**src/rtl/pattern_shift_engine.sv**
```systemverilog
// Pattern register stepped by a prescaled tick through shift/rotate/bounce modes.
// Load and stepped values show on out one cycle after their edge; no backpressure.
module pattern_shift_engine #(
    parameter int               WIDTH     = 8,
    parameter int               DIV_WIDTH = 16,
    parameter logic [WIDTH-1:0] INIT      = WIDTH'(1)
) (
    input  logic                 clk,
    input  logic                 clear_n,
    input  logic                 load,
    input  logic [WIDTH-1:0]     data,
    input  logic                 en,
    input  logic [2:0]           mode,
    input  logic [DIV_WIDTH-1:0] div,
    output logic [WIDTH-1:0]     out,
    output logic                 dir,
    output logic                 step,
    output logic                 wrap
);

    localparam int M = WIDTH - 1;

    typedef enum logic [2:0] {
        MODE_HOLD   = 3'd0,
        MODE_ROL    = 3'd1,
        MODE_ROR    = 3'd2,
        MODE_SLL    = 3'd3,
        MODE_SRL    = 3'd4,
        MODE_SRA    = 3'd5,
        MODE_BOUNCE = 3'd6,
        MODE_RSVD   = 3'd7
    } mode_e;

    logic [DIV_WIDTH-1:0] cnt;
    logic                 tick;
    logic [WIDTH-1:0]     nxt_out;
    logic                 nxt_dir;
    logic                 nxt_wrap;

    // >= rather than == so that shrinking div mid-count never strands the counter
    assign tick = en && (cnt >= div);

    always_comb begin
        nxt_out  = out;
        nxt_dir  = dir;
        nxt_wrap = 1'b0;
        case (mode_e'(mode))
            MODE_ROL: begin
                nxt_out  = {out[M-1:0], out[M]};
                nxt_wrap = out[M];
            end
            MODE_ROR: begin
                nxt_out  = {out[0], out[M:1]};
                nxt_wrap = out[0];
            end
            MODE_SLL: begin
                nxt_out  = {out[M-1:0], 1'b0};
                nxt_wrap = out[M];
            end
            MODE_SRL: begin
                nxt_out  = {1'b0, out[M:1]};
                nxt_wrap = out[0];
            end
            MODE_SRA: begin
                nxt_out  = {out[M], out[M:1]};
                nxt_wrap = out[0];
            end
            MODE_BOUNCE: begin
                if (out != '0) begin
                    if (!dir) begin
                        if (out[M]) begin
                            nxt_dir  = 1'b1;
                            nxt_out  = {1'b0, out[M:1]};
                            nxt_wrap = 1'b1;
                        end else begin
                            nxt_out = {out[M-1:0], 1'b0};
                        end
                    end else begin
                        if (out[0]) begin
                            nxt_dir  = 1'b0;
                            nxt_out  = {out[M-1:0], 1'b0};
                            nxt_wrap = 1'b1;
                        end else begin
                            nxt_out = {1'b0, out[M:1]};
                        end
                    end
                end
            end
            MODE_HOLD, MODE_RSVD: begin
            end
        endcase
    end

    always_ff @(posedge clk or negedge clear_n) begin
        if (!clear_n) begin
            out  <= INIT;
            dir  <= 1'b0;
            cnt  <= '0;
            step <= 1'b0;
            wrap <= 1'b0;
        end else if (load) begin
            out  <= data;
            dir  <= 1'b0;
            cnt  <= '0;
            step <= 1'b0;
            wrap <= 1'b0;
        end else if (tick) begin
            out  <= nxt_out;
            dir  <= nxt_dir;
            cnt  <= '0;
            step <= 1'b1;
            wrap <= nxt_wrap;
        end else begin
            if (en) begin
                cnt <= cnt + 1'b1;
            end
            step <= 1'b0;
            wrap <= 1'b0;
        end
    end

endmodule

```
**config.mk**
```make
export PLATFORM = asap7
export DESIGN_NAME = pattern_shift_engine
export DESIGN_NICKNAME = d
export VERILOG_FILES = /design/src/rtl/pattern_shift_engine.sv
export SDC_FILE = /design/constraint.sdc
export NUM_CORES = 1
export LEC_CHECK = 0
export BUFFER_PORTS_ARGS = -buffer_cell BUFx4_ASAP7_75t_R
export CORE_UTILIZATION = 30
export CORNER = TC
export CTS_BUF_LIST = BUFx4_ASAP7_75t_R BUFx8_ASAP7_75t_R
export DETAILED_ROUTE_END_ITERATION = 8
export PLACE_DENSITY = 0.47
export SYNTH_ARGS = -nofsm -noshare
export SYNTH_HDL_FRONTEND = slang
export SYNTH_SLANG_ARGS = --single-unit
```
**constraint.sdc**
```tcl
# times in ps, capacitances in fF
create_clock -name clk -period 380 [get_ports clk]
set_input_delay 57 -clock clk [delete_from_list [all_inputs] [get_ports clk]]
set_output_delay 57 -clock clk [all_outputs]
set_load 10 [all_outputs]
```
### Word-level counts from Yosys, hierarchy flattened

Index checks and enable logic that the tools add are counted.

* reduce and logical (&&, ||, !) cells: 13
* add/subtract/negate cells: 1
* shift operators: 0
* eq/ne operators: 8
* $lt $le $gt $ge: 1
* multipliers: 0
* multiplexer cells: 25
* bitwise logic cells: 0
* div/mod/pow operators: 0

Operators with widths (count)
* 16-bit 2-to-1 mux: 3
* 8-bit 2-to-1 mux: 6
* 8-bit one-hot mux with 6 select lines: 1
* 16-bit by 1-bit adder with 16-bit output, second input constant: 1
* 16-bit >= comparator: 1
* 1-bit 2-to-1 mux: 14
* 3-bit equality test, second input constant: 3
* 8-bit nonzero test: 1
* 7-bit nonzero test: 1
* 3-bit by 2-bit equality test with 1-bit output, second input constant: 2
* 3-bit AND reduction: 2
* 2-bit nonzero test: 3
* 6-bit nonzero test: 1
* 4-bit AND reduction: 1
* 3-bit by 1-bit equality test with 1-bit output, second input constant: 1
* 3-bit inequality test, second input constant: 1
* 1-bit one-hot mux with 3 select lines: 1
* 3-bit nonzero test: 1
* 3-bit OR reduction: 1
* 2-bit inequality test, second input constant: 1
* 2-bit OR reduction: 1
* 1-bit logical AND: 1

* latch bits: 0
* memories: 0
* output and inout port bits: 11
* word-level logic and storage cells: 54
* RAM bits: 0
* ROM bits: 0
* input port bits: 31
* flip-flop bits (word level): 27

### Depth between registers and ports, before layout

Gate-level depths: netlist (run 1).

* word-level depth: 6
* depth in mapped cells: 8
* depth with buffers taken out: 6

### Least setup slack after synthesis (run 1)

Ideal clock, no wire load.

* kind: flip-flop to flip-flop
* start: register cnt[5]
* end: register cnt[7]
* cell stages (with the launch flop): 8
* required time: 361.0 ps
* period minus slack after synthesis: 310.5 ps
* setup time: 19.0 ps
* path buffers: 1
* arrival time: 291.5 ps
* path slack: 69.5 ps
* cells stage by stage: DFFASRHQNx1 OR2x4 AND5x1 AO221x2 AO211x2 AOI21x1 BUFx6f AND3x4

* longest elaborated chain between the ends: 4
* elaborated cells on any way between the ends: 7
* classes of those cells: add/sub: 1; order compare: 1; mux: 3; reduce/logical: 2

Ends and longest elaborated chain
* from (decl): RTL line 34 `logic [DIV_WIDTH-1:0] cnt;`
* from (signal assigned): RTL line 115 `cnt <= cnt + 1'b1;`
* 16-bit by 1-bit adder with 16-bit output / 16-bit >= comparator (equally long branches): RTL line 115, 41
* 16-bit 2-to-1 mux / 1-bit logical AND (equally long branches): RTL line 114, 41
* 16-bit 2-to-1 mux: RTL line 107 `end else if (tick) begin`
* 16-bit 2-to-1 mux: RTL line 101 `end else if (load) begin`

Parallel ways exist; a longest one is shown, timed or not. The select of a mux whose other input is x is not followed.
A chain may end at the register's enable or synchronous reset.

### Worst setup path after layout (run 1)

* start: register cnt[4]
* end: register cnt[10]

The elaborated chain is that of the path after synthesis.

==> results of run 1 <==
area by class of cell:
cell class	count	area (µm²)	area share
tie	27	1.18	0.0277
clock buffer	3	0.306	0.00719
multi-input combinational	182	22.6	0.530
inverter	18	0.802	0.0188
tap	78	2.27	0.0534
sequential	27	10.2	0.240
timing repair buffer	51	5.12	0.120
clock inverter	1	0.0875	0.00206
sequential cells by signal, indices dropped and copies added (netlist names):
signal  count
cnt        16
dir         1
wrap        1
out         8
step        1
cells in the final DEF (no fill, tap or decap), types with 5 or more instances in the layout:
cell / count
OA31x2: 7
NOR2x1: 6
OR3x1: 24
AND4x1: 5
AND2x4: 6
INVx1: 17
NAND2x1: 16
OA21x2: 12
BUFx3: 9
AOI211x1: 12
TIEHIx1: 27
BUFx4: 44
AO21x1: 9
DFFASRHQNx1: 27
OAI21x1: 6
OR2x2: 6
AND2x2: 9
AND3x4: 5
AND3x1: 9
through the flow:
stage	std cells	utilization
6_report	387	0.376
5_1_grt	387	0.376
4_1_cts	387	0.376
3_5_place_dp	383	0.373
3_3_place_gp	383	0.373
2_1_floorplan	270	-
logic make-up after synthesis:
kind of cell	Yosys count
simple gates	99
fa+ha+maj	2
xor+xnor	13
flops	27
compound gates	68
buf+inv	34
other cells	1
worst register-to-register path: stages (launching register included):
cell,delay [ps]
DFFASRHQNx1,90
XOR2x1,35
AND5x1,27
AO221x2,40
AO211x2,38
AOI21x1,19
BUFx6f,29
AND3x4,32
final timing paths:
kind	start	endpoint	slack (ps)	cells after the start
min in group clk	en	step$_DFF_PN0_	37	2
max reg2reg	cnt[4]$_DFFE_PN0P_	cnt[10]$_DFFE_PN0P_	57	7
min	clear_n	cnt[2]$_DFFE_PN0P_	6	1
max	cnt[4]$_DFFE_PN0P_	cnt[10]$_DFFE_PN0P_	57	7
min reg2reg	cnt[1]$_DFFE_PN0P_	cnt[1]$_DFFE_PN0P_	82	2
max in group asynchronous	clear_n	out[0]$_DFFE_PN1P_	327	1
power breakdown:
| group | switching [mW] | internal, mW | total (mW) |
|---|---|---|---|
| Combinational | 0.0610 | 0.0427 | 0.104 |
| Clock | 0.0278 | 0.0158 | 0.0435 |
| Sequential | 0.00590 | 0.0623 | 0.0682 |
| Total | 0.0947 | 0.121 | 0.215 |
layer usage:
metal  part of all wire  GRT usage
M7                    0          0
M2                 0.46      0.147
M3                 0.45      0.101
M4                0.054     0.0114
M6                    0          0
M5                0.031     0.0161
==> results.yml, run 1 <==
route:
  ant_nets: 0
  wl_um: 738
  dr.pass1.iters: 3
  routed-via-count: 2487
  wl_m4_um: 40
  wl_per_cell_um: 1.91
  drc: 0
  wirelength_m2_um: 340
  drt_iter0_drc: 57
  viasPerCell: 6.43
  wl_m3_um: 334
clock_network:
  clkLatencyLatePin_ps: 56
  h-tree-depth: 1
  numCtsBuffers: 3
  cts_sinks: 27
  cts.repair.resized: 0
  clock_path_buffers: 2
  cts_tree: "done"
  cts_hold_repair.buffers: 0
  root_buffer: "BUFx4"
  clk_pin_slew_ps: 30
  post-cts-setup-buffers: 0
setup_path:
  critical_path.max_fanout: 13
  critical_path_buf_inv_count: 1
  crit_family: "compound AO/OA/AOI/OAI gates"
  max_stage_delay_ps: 90
  crit_required_ps: 423
  start_kind: "flop"
  slowest_stage: "DFFASRHQNx1"
  crit_type: "flop to flop"
  cp_cell_sequence: "XOR2x1, AND5x1, AO221x2, AO211x2, AOI21x1, BUFx6f, AND3x4"
  crit_arrival_ps: 366
  critPathCaptureType: "flop"
synth:
  netlist.area_leader.share: 0.292
  yosysTopAreaCell: "DFFASRHQNx1"
  synth_area_um2: 35.0
  netlist_top_cells_area: "DFFASRHQNx1, AOI211x1, OR3x1"
  async_flop_share: 1.00
  synth_comb_area_leader: "simple AND/OR/NAND/NOR gates"
  synth_common_cells: "DFFASRHQNx1, OR3x1, INVx1, NAND2x1, BUFx2"
  yosys.area_share.simple: 0.289
  ys_ff_latch: 27
  avgSynthCellArea_um2: 0.144
  syn_inst: 244
  ys_warn_count: 1
  synth_ff_type: "DFFASRHQNx1"
  synth_compound_gate_area_share: 0.286
  synth-xor-area-share: 0.0620
  yosysSeqAreaShare: 0.292
  yosysMostFrequentCell: "DFFASRHQNx1"
  yosys.area_share.adder: 0.00749
  synth_cell_types: 43
timing:
  fin_skew_ps: 3.26
  rsz0062_at_grt: "false"
  final.setup.worst_slack_ps: 57.0
  fin_tns_setup_ps: 0
  final-hold-violation-count: 0
  maxSlewViolCount: 0
  setup_viol: 0
  slew_headroom: 0.772
  hold_ws_ps: 5.84
  fin_crit_sh: 0.850
  period_needed_ps: 323
  fmaxAchievable_ghz: 3.10
  worstMarginPinSlew_ps: 72.9
power:
  p_per_area_nw_per_um2: 5060
  cellLeakagePower_nw: 30.8
  power_uw: 215
  ir_worst_vdd_v: 0.00191
die:
  core-area_um2: 113
  die_w_um: 12.8
  initial_core_util: 0.309
  pin_count: 42
  rows: 39
  die_area_um2: 164
  chipHeight_um: 12.8
placement:
  dpl.hpwl_um: 566
  place_ws_ps: 57.4
  port_buffers: 41
  post_dp_cell_area_um2: 42.2
  gp_congestion: 0.541
final_layout:
  final_cell_area_um2: 42.6
  drive_gt1_frac: 0.398
  n_antenna_cell: 0
  fill_cells: 566
  fin_nets: 341
  area_delta_synth_final_pct: 21.5
global_route:
  grt_max_degree: 28
  grt_pass1_vias: 2415
  grt_pass1_wl_um: 1200
  globalRouteTotalUtil: 0.0561
  grt_overflow_total: 0
run:
  maxCapViolations: 0
worst_hold_path:
  hold_class: "primary input to async pin"
status:
  status: "finished clean"
(Power assumes the default switching activity.)
==> inputs of run 2 (changes only) <==
- CORE_UTILIZATION: 30 -> 59
- PLACE_DENSITY: 0.47 -> 0.82
==> run 2 against run 1 <==
Critical path depth is the same. Fmax shrank 2.6%. Total power is essentially flat. Non-clock buffer count grew 4. Worst setup slack lost 8.8 ps. Largest power group unchanged.
==> results.yml, run 2 (synthesis gave the netlist of run 1 again) <==
final_layout:
  layout_commonest_cell: "BUFx4"
  drive_gt1_frac: 0.406
  n_antenna_cell: 0
  final_cells: 369
  fill_cells: 292
  final_cell_mix: "BUFx4, DFFASRHQNx1, TIEHIx1"
  fin_nets: 345
  top_register: "cnt"
  final_cell_area_um2: 42.3
  largest_register_ff_count: 16
  finish.utilization: 0.729
  reg_top3: "cnt x16, out x8"
  area_delta_synth_final_pct: 20.7
power:
  p_per_area_nw_per_um2: 5100
  cellLeakagePower_nw: 31.5
  ir_worst_vdd_v: 0.00166
  power_uw: 215
setup_path:
  reg2reg_slack_ps: 48
  start_kind: "flop"
  critical_path.max_fanout: 10
  crit_arrival_ps: 388
  max_stage_delay_ps: 84
  crit_required_ps: 436
  cp_cell_sequence: "XNOR2x1, OR5x1, NOR3x1, AO211x2, AOI21x1, BUFx6f, AND3x4"
  slowest_stage: "DFFASRHQNx1"
  crit_type: "flop to flop"
  critPathCaptureType: "flop"
route:
  drc: 0
  wl_um: 647
  viasPerCell: 6.97
  routed-via-count: 2571
  wl_m3_um: 321
  wirelength_m2_um: 242
  dr.pass1.iters: 3
  drt_iter0_drc: 25
  ant_nets: 0
  wl_per_cell_um: 1.75
  wl_m4_um: 57
status:
  status: "finished clean"
timing:
  period_needed_ps: 332
  fin_skew_ps: 4.41
  hold_ws_ps: 5.44
  rsz0062_at_grt: "false"
  setup_viol: 0
  final.setup.worst_slack_ps: 48.2
  fin_crit_sh: 0.873
  final-hold-violation-count: 0
  fin_tns_setup_ps: 0
  slew_headroom: 0.784
  worstMarginPinSlew_ps: 69.0
  maxSlewViolCount: 0
  fmaxAchievable_ghz: 3.01
global_route:
  grt_max_degree: 28
  grt_pass1_wl_um: 1080
  grt_pass1_vias: 2496
  globalRouteTotalUtil: 0.0842
  grt_overflow_total: 0
run:
  maxCapViolations: 0
placement:
  dp.cells: 365
  post_dp_cell_area_um2: 41.9
  place_ws_ps: 50.6
  dpl.hpwl_um: 504
  gp_congestion: 0.551
  port_buffers: 41
die:
  pin_count: 42
  chipHeight_um: 9.70
  initial_core_util: 0.604
  rows: 28
  core-area_um2: 58.0
  die_area_um2: 94.2
  die_w_um: 9.70
clock_network:
  post-cts-setup-buffers: 0
  numCtsBuffers: 3
  cts.repair.resized: 0
  root_buffer: "BUFx4"
  cts_hold_repair.buffers: 0
  h-tree-depth: 1
  clk_pin_slew_ps: 32
  clkLatencyLatePin_ps: 57
  cts_tree: "done"
  cts_sinks: 27
  clock_path_buffers: 2
worst_hold_path:
  hold_class: "primary input to async pin"
## run 2: final timing paths
kind	from	to	cells after the start
min	clear_n	cnt[5]$_DFFE_PN0P_	1
max	cnt[15]$_DFFE_PN0P_	cnt[9]$_DFFE_PN0P_	7
max reg2reg	cnt[15]$_DFFE_PN0P_	cnt[9]$_DFFE_PN0P_	7
min in group clk	en	step$_DFF_PN0_	2
min reg2reg	cnt[3]$_DFFE_PN0P_	cnt[3]$_DFFE_PN0P_	2
max in group asynchronous	clear_n	out[0]$_DFFE_PN1P_	1
## run 2: power breakdown
part	internal (mW)	leakage, nW	switching, mW
Sequential	0.0623	4.18	0.00549
Clock	0.0158	0.460	0.0281
Combinational	0.0431	26.9	0.0607
## run 2: routing by layer
layer / track usage / vias up / share of wire
M3: 0.169 / 130 / 0.50
M2: 0.191 / 1432 / 0.37
M6: 0 / 0 / 0
M5: 0.0259 / 0 / 0.039
M1: - / 982 / -
M4: 0.0236 / 27 / 0.088
M7: 0 / - / 0
## run 2: critical path, delay by kind of cell (launching register included)
family / cells / cell delay (ps)
AOI/OAI and AO/OA: 2 / 70
xor gates and xnor gates: 1 / 32
buffers and inverters: 1 / 32
DFF: 1 / 84
and+or+nand+nor: 3 / 108
## run 2: area by class of cell
class | instances | area (µm²) | share of cell area
Clock buffer | 3 | 0.306 | 0.00724
Clock inverter | 1 | 0.0875 | 0.00207
Inverter | 18 | 0.802 | 0.0190
Multi-Input combinational cell | 182 | 22.6 | 0.534
Sequential cell | 27 | 10.2 | 0.242
Tap cell | 56 | 1.63 | 0.0386
Tie cell | 27 | 1.18 | 0.0279
Timing Repair Buffer | 55 | 5.47 | 0.129
